--- src/rtl/stack_pkg.sv ---
// Shared types and sizes for the operand-stack sequencer.
package stack_pkg;

    localparam int unsigned STACK_DEPTH = 8;
    localparam int unsigned SP_W        = 3;
    localparam int unsigned DEPTH_W     = 4;
    localparam int unsigned DATA_W      = 8;

    typedef enum logic [2:0] {
        OP_NOP   = 3'd0,
        OP_PUSH  = 3'd1,
        OP_POP   = 3'd2,
        OP_DUP   = 3'd3,
        OP_SWAP  = 3'd4,
        OP_OVER  = 3'd5,
        OP_BINOP = 3'd6,
        OP_ROT   = 3'd7
    } stack_op_t;

    typedef enum logic {
        IDLE  = 1'b0,
        ROT_2 = 1'b1
    } stack_state_t;

endpackage

--- src/rtl/stack_ctrl.sv ---
// Operand-stack sequencer driving an 8x8 two-read/two-write register file.
module stack_ctrl
    import stack_pkg::*;
(
    input  logic              clock,
    input  logic              reset_n,
    input  logic              cmd_valid,
    output logic              cmd_ready,
    input  logic [2:0]        cmd_op,
    input  logic [DATA_W-1:0] cmd_data,
    output logic [DATA_W-1:0] tos,
    output logic [DATA_W-1:0] nos,
    output logic [DEPTH_W-1:0] depth,
    output logic              empty,
    output logic              full,
    output logic              err,
    output logic [SP_W-1:0]   rf_re_sel_a,
    output logic [SP_W-1:0]   rf_re_sel_b,
    input  logic [DATA_W-1:0] rf_re_data_a,
    input  logic [DATA_W-1:0] rf_re_data_b,
    output logic [SP_W-1:0]   rf_wr_sel_a,
    output logic [SP_W-1:0]   rf_wr_sel_b,
    output logic [DATA_W-1:0] rf_wr_data_a,
    output logic [DATA_W-1:0] rf_wr_data_b,
    output logic              rf_wr_en_a,
    output logic              rf_wr_en_b
);

    stack_state_t        state_q, state_d;
    logic [DEPTH_W-1:0]  depth_q, depth_d;
    logic [DATA_W-1:0]   hold_q, hold_d;
    logic                err_q, err_d;

    logic [SP_W-1:0]     sp;
    stack_op_t           op;
    logic                accept_c;
    logic                legal_c;
    logic                rot_go_c;

    // Depth doubles as the stack pointer; index math wraps modulo 8.
    assign sp        = depth_q[SP_W-1:0];
    assign op        = stack_op_t'(cmd_op);
    assign cmd_ready = (state_q == IDLE);
    assign accept_c  = cmd_valid & cmd_ready;
    assign rot_go_c  = accept_c & legal_c & (op == OP_ROT);

    assign tos   = rf_re_data_a;
    assign nos   = rf_re_data_b;
    assign depth = depth_q;
    assign empty = (depth_q == '0);
    assign full  = (depth_q == DEPTH_W'(STACK_DEPTH));
    assign err   = err_q;

    // Command legality from current depth only.
    always_comb begin
        legal_c = 1'b0;
        case (op)
            OP_NOP:   legal_c = 1'b1;
            OP_PUSH:  legal_c = (depth_q < DEPTH_W'(STACK_DEPTH));
            OP_POP:   legal_c = (depth_q >= DEPTH_W'(1));
            OP_DUP:   legal_c = (depth_q >= DEPTH_W'(1)) && (depth_q < DEPTH_W'(STACK_DEPTH));
            OP_SWAP:  legal_c = (depth_q >= DEPTH_W'(2));
            OP_OVER:  legal_c = (depth_q >= DEPTH_W'(2)) && (depth_q < DEPTH_W'(STACK_DEPTH));
            OP_BINOP: legal_c = (depth_q >= DEPTH_W'(2));
            OP_ROT:   legal_c = (depth_q >= DEPTH_W'(3));
            default:  legal_c = 1'b0;
        endcase
    end

    // Read selects: tos/nos normally, overridden while a rotate is in flight.
    // Kept apart from the write path so read data never feeds back into its own select.
    always_comb begin
        rf_re_sel_a = sp - SP_W'(1);
        rf_re_sel_b = sp - SP_W'(2);
        if (state_q == ROT_2) begin
            rf_re_sel_a = sp - SP_W'(1);
        end else if (rot_go_c) begin
            rf_re_sel_a = sp - SP_W'(2);
            rf_re_sel_b = sp - SP_W'(3);
        end
    end

    // Next-state, depth, hold, error and register-file write controls.
    always_comb begin
        state_d      = state_q;
        depth_d      = depth_q;
        hold_d       = hold_q;
        err_d        = 1'b0;
        rf_wr_sel_a  = '0;
        rf_wr_sel_b  = '0;
        rf_wr_data_a = '0;
        rf_wr_data_b = '0;
        rf_wr_en_a   = 1'b0;
        rf_wr_en_b   = 1'b0;

        case (state_q)
            IDLE: begin
                if (accept_c) begin
                    if (!legal_c) begin
                        err_d = 1'b1;
                    end else begin
                        case (op)
                            OP_PUSH: begin
                                rf_wr_en_a   = 1'b1;
                                rf_wr_sel_a  = sp;
                                rf_wr_data_a = cmd_data;
                                depth_d      = depth_q + DEPTH_W'(1);
                            end
                            OP_POP: begin
                                depth_d = depth_q - DEPTH_W'(1);
                            end
                            OP_DUP: begin
                                rf_wr_en_a   = 1'b1;
                                rf_wr_sel_a  = sp;
                                rf_wr_data_a = rf_re_data_a;
                                depth_d      = depth_q + DEPTH_W'(1);
                            end
                            OP_SWAP: begin
                                rf_wr_en_a   = 1'b1;
                                rf_wr_sel_a  = sp - SP_W'(1);
                                rf_wr_data_a = rf_re_data_b;
                                rf_wr_en_b   = 1'b1;
                                rf_wr_sel_b  = sp - SP_W'(2);
                                rf_wr_data_b = rf_re_data_a;
                            end
                            OP_OVER: begin
                                rf_wr_en_a   = 1'b1;
                                rf_wr_sel_a  = sp;
                                rf_wr_data_a = rf_re_data_b;
                                depth_d      = depth_q + DEPTH_W'(1);
                            end
                            OP_BINOP: begin
                                rf_wr_en_a   = 1'b1;
                                rf_wr_sel_a  = sp - SP_W'(2);
                                rf_wr_data_a = cmd_data;
                                depth_d      = depth_q - DEPTH_W'(1);
                            end
                            OP_ROT: begin
                                // y moves down to x's slot; x parks in hold.
                                rf_wr_en_a   = 1'b1;
                                rf_wr_sel_a  = sp - SP_W'(3);
                                rf_wr_data_a = rf_re_data_a;
                                hold_d       = rf_re_data_b;
                                state_d      = ROT_2;
                            end
                            default: ;
                        endcase
                    end
                end
            end
            ROT_2: begin
                // z moves down to y's slot; held x lands on top.
                rf_wr_en_a   = 1'b1;
                rf_wr_sel_a  = sp - SP_W'(2);
                rf_wr_data_a = rf_re_data_a;
                rf_wr_en_b   = 1'b1;
                rf_wr_sel_b  = sp - SP_W'(1);
                rf_wr_data_b = hold_q;
                state_d      = IDLE;
            end
            default: state_d = IDLE;
        endcase
    end

    // State, depth, hold and error registers.
    always_ff @(posedge clock or negedge reset_n) begin
        if (!reset_n) begin
            state_q <= IDLE;
            depth_q <= '0;
            hold_q  <= '0;
            err_q   <= 1'b0;
        end else begin
            state_q <= state_d;
            depth_q <= depth_d;
            hold_q  <= hold_d;
            err_q   <= err_d;
        end
    end

    // Both write ports must never target the same entry in one cycle.
    a_no_dual_same_addr: assert property (@(posedge clock) disable iff (!reset_n)
        !(rf_wr_en_a && rf_wr_en_b && (rf_wr_sel_a == rf_wr_sel_b)));

endmodule
--- config.mk ---
export PLATFORM = asap7
export DESIGN_NAME = stack_ctrl
export DESIGN_NICKNAME = d
export VERILOG_FILES = /design/src/rtl/stack_pkg.sv /design/src/rtl/stack_ctrl.sv
export SDC_FILE = /design/constraint.sdc
export NUM_CORES = 1
export LEC_CHECK = 0
export ABC_AREA = 1
export ABC_CLOCK_PERIOD_IN_PS = 540
export BUFFER_PORTS_ARGS = -buffer_cell BUFx2_ASAP7_75t_R
export CORE_MARGIN = 1
export CORE_UTILIZATION = 54
export CORNER = TC
export CTS_CLUSTER_SIZE = 28
export DETAILED_ROUTE_END_ITERATION = 16
export GPL_TIMING_DRIVEN = 0
export PLACE_DENSITY_LB_ADDON = 0.3
export SETUP_SLACK_MARGIN = 10.0
export SLEW_MARGIN = 40
export SYNTH_ARGS = -nofsm -noshare
export SYNTH_HDL_FRONTEND = slang
export SYNTH_SLANG_ARGS = --single-unit
--- constraint.sdc ---
# times in ps, capacitances in fF
create_clock -name clock -period 540 [get_ports clock]
set_clock_uncertainty 10 [all_clocks]
set_input_delay 54 -clock clock [delete_from_list [all_inputs] [get_ports clock]]
set_output_delay 54 -clock clock [all_outputs]
set_load 2 [all_outputs]
==> flow_metrics.tcl, run 1 <==
set metrics [dict create \
    switchingPower_uw 134 \
    finalCritPeriodShare 0.767 \
    ys_seq_area_frac 0.211 \
    wl_um 633 \
    grt_max_degree 15 \
    ant_nets 0 \
    synth_flop_cell "DFFASRHQNx1" \
    drive_above_1_share 0.410 \
    hold_viol 0 \
    max_cap_viol_count 0 \
    path_buf_inv 3 \
    finalPower_uw 270 \
    synth_top_area_share 0.211 \
    cts_tree "built" \
    finalSetupTns_ps 0 \
    place_ws_ps 173 \
    cts_resized 0 \
    finalWorstPathRequiredPeriod_ps 414 \
    drt_iter0_markers 9 \
    p_int_uw 136 \
    synthXorXnorAreaFrac 0.0319 \
    htree_levels 1 \
    power_frac_seq 0.196 \
    clock_sinks 14 \
    area_delta_synth_final_pct 32.4 \
    dieArea_um2 77.9 \
    status "finished, final reports clean" \
    worst_pin_slew_ps 101 \
    vias_per_cell 6.36 \
    syn-instance-count 226 \
    setup_slack_ps 126 \
    critPathSlowestCell "DFFASRHQNx1" \
    whs_ps 1.38 \
    yosys.area_share.adder 0 \
    critical_path.top_delay_family "buffers and inverters" \
    dp_cells 369 \
    drt_pass1_iterations 3 \
    start_kind "register" \
    rsz0062_at_grt "no" \
    synth_cell_type_count 26 \
    clkTransAtPathRegs_ps 24 \
    rows 24 \
    postCtsHoldBufs 0 \
    p_comb_frac 0.750 \
    netlist_area_um2 25.2 \
    synth-compound-area-share 0.310 \
    synth-simple-area-share 0.283 \
    clock_path_buffers 2 \
    grt_util_all_layers 0.101 \
    hp-class "in2async" \
    synth_comb_area_leader "compound AO/OA/AOI/OAI gates" \
    path_cells "INVx2 > NOR2x2 > NAND2x1 > NAND2x1 > AOI21x1 > NAND2x2 > BUFx6f > OAI21x1 > BUFx2" \
    grt_pass1_vias 2157 \
    crit_path_end_kind "output port" \
    slowest_delay_ps 79 \
    critPathArrivalTime_ps 350 \
    core_area_um2 43.7 \
    critPathMostFrequentCell "NAND2x1" \
    cts-root-buf "BUFx2" \
    dr_total_vias 2365 \
    place.gp.congestion 0.533 \
    path_max_fanout 10 \
    grt-ovfl-total 0 \
    p_clk_frac 0.055 \
    synth_largest_area_cell "DFFASRHQNx1" \
    fp.dieH_um 8.83 \
    power_density_nw_per_um2 8090 \
    fin_cells 372 \
    ios 84 \
    drv_slew 0 \
    clk_latency_ps 42 \
    routedWlPerCell_um 1.70 \
    drc 0 \
    antennaDiodeCount 0 \
    peakVddDrop_uv 1720 \
    setup_viol 0 \
    relSlewSlack 0.685 \
    ys_top_cells_by_count "INVx1, NAND2x1, BUFx2" \
    start_util 0.575 \
    fin_nets 356 \
    setup.worst_path.class "reg2out" \
    post-cts-setup-buffer-count 0 \
    yosysMostFrequentCell "INVx1" \
    io_buffers 82 \
    die_width_um 8.83 \
    cp.required_ps 476 \
    cts_buffers 3 \
    yosys_warnings 1 \
    p_leak_nw 26.1 \
    swShare 0.495 \
    synth_area_leaders "DFFASRHQNx1, NAND2x1, OAI21x1" \
    fmax_mhz 2410 \
    ys_async_sr_fraction 1.00 \
    syn_avg_cell_area_um2 0.111 \
    dp_hpwl_um 531 \
    synth-seq-cells 14 \
    grt_pass1_wl_mm 1.01 \
]
## power groups by stage
stage / clock network (mW) / logic [mW] / registers, mW
CTS: 0.0148 / 0.203 / 0.0529
global route: 0.0159 / 0.211 / 0.0533
detailed placement: 0 / 0.202 / 0.0535
floorplan: 0 / 0.155 / 0.0528
finish: 0.0148 / 0.202 / 0.0528
global placement: 0 / 0.201 / 0.0533
## sequential cells by signal, summed over array words and instances, names as in the netlist
register,flops
depth,4
err,1
hold_q,8
state_q,1
## layout by cell type (no fill, tap or decap), drive strengths merged
master and n:
AND2 5, AND3 10, AO21 15, AO22 8
AOI21 15, AOI211 1, BUF 112, DFFASRHQN 14
INV 37, NAND2 36, NAND3 3, NOR2 19
OA21 1, OAI21 18, OAI22 9, OR3 2
TIEHI 14, XNOR2 1, XOR2 4
## layout make-up
type | instances | area (um^2)
fill | 259 | 10.4
inverter | 37 | 1.69
clock buffer | 3 | 0.219
sequential | 14 | 5.31
timing repair buffer | 82 | 5.98
multi-input combinational | 147 | 15.7
tie | 14 | 0.612
tap | 48 | 1.40
buffer | 27 | 2.39
## stage by stage
step	utilization	instance area [um^2]
2_1_floorplan	-	25.7
3_3_place_gp	0.757	33.1
3_5_place_dp	0.757	33.1
4_1_cts	0.762	33.3
5_1_grt	0.762	33.3
6_report	0.762	33.3
## worst paths after layout
path                       slack (ps)                   from                    end  cells after the start
min in group clock                 36        rf_re_data_b[1]  hold_q[1]$_DFFE_PN0P_                      3
hold / removal                      1                reset_n   depth[2]$_DFFE_PN0P_                      1
setup reg to reg                  240   depth[0]$_DFFE_PN0P_  hold_q[2]$_DFFE_PN0P_                      7
setup / recovery                  126   depth[3]$_DFFE_PN0P_        rf_wr_data_b[5]                      9
max in group asynchronous         498                reset_n  hold_q[2]$_DFFE_PN0P_                      1
hold reg to reg                    61  hold_q[5]$_DFFE_PN0P_  hold_q[5]$_DFFE_PN0P_                      2
## cell families (layout without fill, tap and decap cells)
kind of cell	after synthesis	after routing
simple gates	75	75
xor+xnor	5	5
other cells	1	14
compound gates	67	67
flops	14	14
buf+inv	64	149
## worst register-to-register path, stage by stage, from the launching register on
cell,delay (ps)
DFFASRHQNx1,60
BUFx4f,28
NOR2x1,28
OAI21x1,29
INVx2,32
NAND2x2,37
BUFx3,37
AO21x1,23
## routing by layer
metal / vias up / track usage / share of wire / routed length [um]
M3: 209 / 0.188 / 0.45 / 286
M1: 895 / - / - / -
M7: - / 0 / 0 / 0
M2: 1207 / 0.226 / 0.33 / 212
M6: 0 / 0 / 0 / 0
M4: 54 / 0.0309 / 0.14 / 90
M5: 0 / 0.0468 / 0.068 / 43
No activity file was read; power rests on OpenSTA's default activity.
==> inputs of run 2 (changes only) <==
ABC_CLOCK_PERIOD_IN_PS = 410   (was 540)
CORE_UTILIZATION = 50   (was 54)
clock period = 410 ps   (was 540 ps; I/O delays follow)
==> run 2 against run 1 <==
  * Non-clock buffer count grew 9
  * Hold slack gained 1.7 ps
  * Clock power is 36% higher
  * Sequential power rose by 31%
==> flow_metrics.tcl, run 2 (synthesis results as in run 1) <==
set metrics [dict create \
    finalWorstPathRequiredPeriod_ps 385 \
    clk_latency_ps 42 \
    drv_slew 0 \
    r2r-end "hold_q[3]$_DFFE_PN0P_" \
    cts-root-buf "BUFx2" \
    start_util 0.531 \
    layout_commonest_cell "BUFx2" \
    multi_input_area_um2 15.7 \
    fin_area_um2 34.2 \
    finalCritPeriodShare 0.939 \
    seq_area_um2 5.31 \
    cts_resized 0 \
    rows 25 \
    dr_total_vias 2331 \
    place.gp.congestion 0.527 \
    hp-class "in2async" \
    dieArea_um2 82.7 \
    placed_area_um2 33.2 \
    status "finished, final reports clean" \
    fp.dieH_um 9.09 \
    crit_path_end_kind "output port" \
    peakVddDrop_uv 2380 \
    die_width_um 9.09 \
    p_comb_frac 0.755 \
    setup.worst_path.class "reg2out" \
    path_max_fanout 10 \
    place_ws_ps 60.2 \
    switchingPower_uw 181 \
    rsz0062_at_grt "no" \
    power_density_nw_per_um2 10700 \
    fmax_mhz 2600 \
    p_clk_frac 0.055 \
    timing.rr.start "depth[0]$_DFFE_PN0P_" \
    swShare 0.495 \
    dp_hpwl_um 508 \
    setup_viol 0 \
    largest_reg_flops 8 \
    grt_util_all_layers 0.0955 \
    cts_buffers 3 \
    critPathArrivalTime_ps 334 \
    antennaDiodeCount 0 \
    drt_iter0_markers 34 \
    ant_nets 0 \
    finalSetupTns_ps 0 \
    grt_pass1_wl_um 963 \
    htree_levels 1 \
    finalPower_uw 365 \
    final_cell_mix "BUFx2, INVx1, NAND2x1" \
    hold_viol 0 \
    core_area_um2 47.4 \
    p_leak_nw 27.7 \
    max_cap_viol_count 0 \
    whs_ps 3.07 \
    relSlewSlack 0.758 \
    io_buffers 82 \
    ios 84 \
    top_register "hold_q" \
    rrSetupSlack_ps 115 \
    grt_max_degree 15 \
    power_frac_seq 0.190 \
    drive_above_1_share 0.426 \
    fin_nets 365 \
    grt-ovfl-total 0 \
    vias_per_cell 6.09 \
    start_kind "register" \
    p_int_uw 184 \
    worst_pin_slew_ps 77.4 \
    routedWlPerCell_um 1.67 \
    clock_sinks 14 \
    cts_tree "built" \
    drc 0 \
    cp.required_ps 359 \
    clock_path_buffers 2 \
    wl_um 638 \
    drt_pass1_iterations 4 \
    rr_worst_depth 7 \
    grt_pass1_vias 2121 \
    area_delta_synth_final_pct 36.0 \
    fill_cells 289 \
    timing.critical_path.from "depth[0]$_DFFE_PN0P_" \
    setup_slack_ps 25.1 \
    clkTransAtPathRegs_ps 25 \
    critPathCapture "rf_re_sel_b[2]" \
]
==> run 2: changes by cell type in the layout (fill, tap and decap cells not counted), sizes merged <==
| cell | delta |
|---|---|
| BUF | +9 |
==> run 2: how the worst min path moves through the flow <==
stage	slack [ps]	cells after the start	from	to
global placement	39	1	reset_n	depth[3]$_DFFE_PN0P_
floorplan	10	0	reset_n	depth[0]$_DFFE_PN0P_
CTS	4	2	reset_n	depth[3]$_DFFE_PN0P_
finish	3	2	reset_n	depth[3]$_DFFE_PN0P_
detailed placement	40	1	reset_n	depth[3]$_DFFE_PN0P_
global route	3	2	reset_n	depth[3]$_DFFE_PN0P_
==> run 2: metal layers <==
layer / wire [um] / vias to the layer above / share of wire / global-route usage
M7: 0 / - / 0 / 0
M6: 0 / 0 / 0 / 0
M5: 45 / 0 / 0.071 / 0.0417
M4: 85 / 50 / 0.13 / 0.0331
M3: 281 / 197 / 0.44 / 0.173
M2: 225 / 1171 / 0.35 / 0.219
M1: - / 913 / - / -
==> run 2: through the flow <==
stage,cells,utilization
detailed placement,371,0.700
floorplan,239,-
CTS,376,0.708
global placement,371,0.700
global route,383,0.722
finish,383,0.722
==> run 2: final cells by class <==
| type | instances | share of cell area |
|---|---|---|
| clock buffer | 3 | 0.00639 |
| tie | 14 | 0.0179 |
| timing repair buffer | 91 | 0.199 |
| multi-input combinational | 147 | 0.460 |
| tap | 50 | 0.0426 |
| buffer | 27 | 0.0699 |
| sequential | 14 | 0.155 |
| inverter | 37 | 0.0494 |
==> run 2: worst max-delay path, cell delays in order (launching register included) <==
cell         delay (ps)
DFFASRHQNx1          60
BUFx4f               28
NOR2x1               27
OAI21x1              28
INVx2                31
NAND2x2              33
BUFx3                25
NOR2x1                9
AO21x1               24
BUFx2                22
==> run 2: what timing repair did <==
item / in CTS / in global routing
pin swaps: 1 / 2
hold buffers: 1 / 0
hold endpoints to repair: 14 / 0
setup buffers: 1 / 7
endpoints found under the setup margin: 1 / 14
==> run 2: power by group through the flow <==
stage / logic, mW / registers (mW) / clock network, mW
finish: 0.276 / 0.0694 / 0.0201
global route: 0.287 / 0.0703 / 0.0216
CTS: 0.270 / 0.0694 / 0.0205
detailed placement: 0.267 / 0.0707 / 0
global placement: 0.266 / 0.0703 / 0
floorplan: 0.204 / 0.0695 / 0
==> inputs of run 3 (changes only) <==
CORE_ASPECT_RATIO = 1.4   (was unset)
==> run 3 against run 2 <==
  * Core utilization fell by 0.67 points
  * Critical path depth did not move
  * Total power rose by 1.2%
  * Non-clock buffer count fell by 3
  * Count of clock-buffer cells in the layout rose by 1
  * Hold slack got worse by 0.35 ps
  * Final cell count rose by 2.1%
  * Worst setup slack improved by 5.6 ps
  * Largest power group unchanged
==> flow_metrics.tcl, run 3 (synthesis results as in run 1) <==
set metrics [dict create \
    fill_cells 298 \
    largest_reg_flops 8 \
    finalCritPeriodShare 0.925 \
    core_area_um2 48.1 \
    postLayoutCoreUtil 0.715 \
    fp.dieH_um 10.4 \
    hp-class "in2async" \
    timing.rr.start "depth[0]$_DFFE_PN0P_" \
    antennaDiodeCount 0 \
    fmax_mhz 2640 \
    placed_area_um2 33.5 \
    place_ws_ps 67.1 \
    m3_usage 0.215 \
    setup.worst_path.class "reg2out" \
    p_leak_nw 27.4 \
    swShare 0.483 \
    rsz0062_at_grt "no" \
    grt_util_all_layers 0.0967 \
    clock_sinks 14 \
    hold_viol 0 \
    peakVddDrop_uv 2230 \
    multi_input_area_um2 15.7 \
    cp.required_ps 359 \
    cts_tree "built" \
    seq_area_um2 5.31 \
    crit_path_end_kind "output port" \
    ant_nets 0 \
    busiest_layer "M3" \
    top_register "hold_q" \
    clkTransAtPathRegs_ps 26 \
    drive_above_1_share 0.423 \
    place.gp.congestion 0.540 \
    htree_levels 1 \
    ios 84 \
    grt_max_degree 15 \
    clk_latency_ps 43 \
    fin_nets 362 \
    p_comb_frac 0.735 \
    routedWlPerCell_um 1.64 \
    grt_pass1_wl_mm 1.05 \
    power_density_nw_per_um2 10700 \
    cts_resized 0 \
    rrSetupSlack_ps 119 \
    rows 30 \
    max_cap_viol_count 0 \
    start_util 0.523 \
    layout_commonest_cell "BUFx2" \
    finalSetupTns_ps 0 \
    drv_slew 0 \
    m2_usage 0.200 \
    area_delta_synth_final_pct 36.8 \
    rr_worst_depth 8 \
    setup_viol 0 \
    critPathArrivalTime_ps 328 \
    cts-root-buf "BUFx2" \
    io_buffers 82 \
    grt_pass1_vias 2186 \
    power_frac_seq 0.187 \
    dieArea_um2 83.1 \
    r2r-end "hold_q[7]$_DFFE_PN0P_" \
    drt_iter0_markers 12 \
    use_m4 0.0160 \
    grt-ovfl-total 0 \
    relSlewSlack 0.750 \
    clock_path_buffers 2 \
    worst_pin_slew_ps 80.0 \
    drc 0 \
    vias_per_cell 6.00 \
    start_kind "register" \
    dr_total_vias 2345 \
    timing.critical_path.from "depth[0]$_DFFE_PN0P_" \
    finalPower_uw 370 \
    status "finished, final reports clean" \
    path_max_fanout 10 \
    p_int_uw 191 \
    dp_hpwl_um 533 \
    final_cell_mix "BUFx2, INVx1, NAND2x1" \
    switchingPower_uw 178 \
    finalWorstPathRequiredPeriod_ps 379 \
    critPathCapture "rf_re_sel_b[2]" \
    setup_slack_ps 30.7 \
    die_width_um 8.00 \
    drt_pass1_iterations 4 \
    cts_buffers 3 \
    wl_um 643 \
    fin_area_um2 34.4 \
    p_clk_frac 0.078 \
]
-- run 3: worst max-delay path, stage by stage, from the launching register on --
cell and delay [ps]:
DFFASRHQNx1 62, BUFx4f 29, NOR2x1 26, OAI21x1 28
INVx2 29, NAND2x2 27, BUFx6f 25, NOR2x1 10
AO21x1 23, BUFx2 22
-- run 3: repair_timing --
| action | 4_1_cts | 5_1_grt |
|---|---|---|
| endpoints found under the hold margin | 14 | 0 |
| setup buffers | 0 | 5 |
| setup endpoints to repair | 0 | 24 |
| hold buffers | 1 | 0 |
-- run 3: area by class of cell --
cell class                 count  share of cell area
buffer                        27              0.0695
clock buffer                   4              0.0114
inverter                      37              0.0491
multi-input combinational    147               0.457
sequential                    14               0.154
tap                           60              0.0508
tie                           14              0.0178
timing repair buffer          88               0.190
-- run 3: power by group through the flow --
stage | logic, mW | registers, mW | clock network (mW)
floorplan | 0.204 | 0.0695 | 0
global placement | 0.266 | 0.0701 | 0
detailed placement | 0.267 | 0.0704 | 0
CTS | 0.268 | 0.0691 | 0.0291
global route | 0.284 | 0.0700 | 0.0305
finish | 0.272 | 0.0690 | 0.0290
-- run 3: worst min-delay path by stage --
stage          depth (start not counted)    start                    to  slack, ps
3_3_place_gp                           1  reset_n  depth[1]$_DFFE_PN0P_         39
4_1_cts                                2  reset_n  depth[1]$_DFFE_PN0P_          3
2_1_floorplan                          0  reset_n  depth[0]$_DFFE_PN0P_         10
3_5_place_dp                           1  reset_n  depth[1]$_DFFE_PN0P_         39
5_1_grt                                2  reset_n  depth[1]$_DFFE_PN0P_          2
6_report                               2  reset_n  depth[1]$_DFFE_PN0P_          3
-- run 3: stage by stage --
stage / hold WS (ps) / instances
2_1_floorplan: 9.84 / 239
5_1_grt: 1.98 / 391
4_1_cts: 2.57 / 386
3_3_place_gp: 39.4 / 381
6_report: 2.73 / 391
3_5_place_dp: 39.3 / 381
-- run 3: routing by layer --
| metal | share of wire | routed length (um) | vias up |
|---|---|---|---|
| M2 | 0.34 | 218 | 1237 |
| M1 | - | - | 908 |
| M7 | 0 | 0 | - |
| M3 | 0.53 | 339 | 159 |
| M4 | 0.086 | 55 | 41 |
| M6 | 0 | 0 | 0 |
| M5 | 0.045 | 29 | 0 |
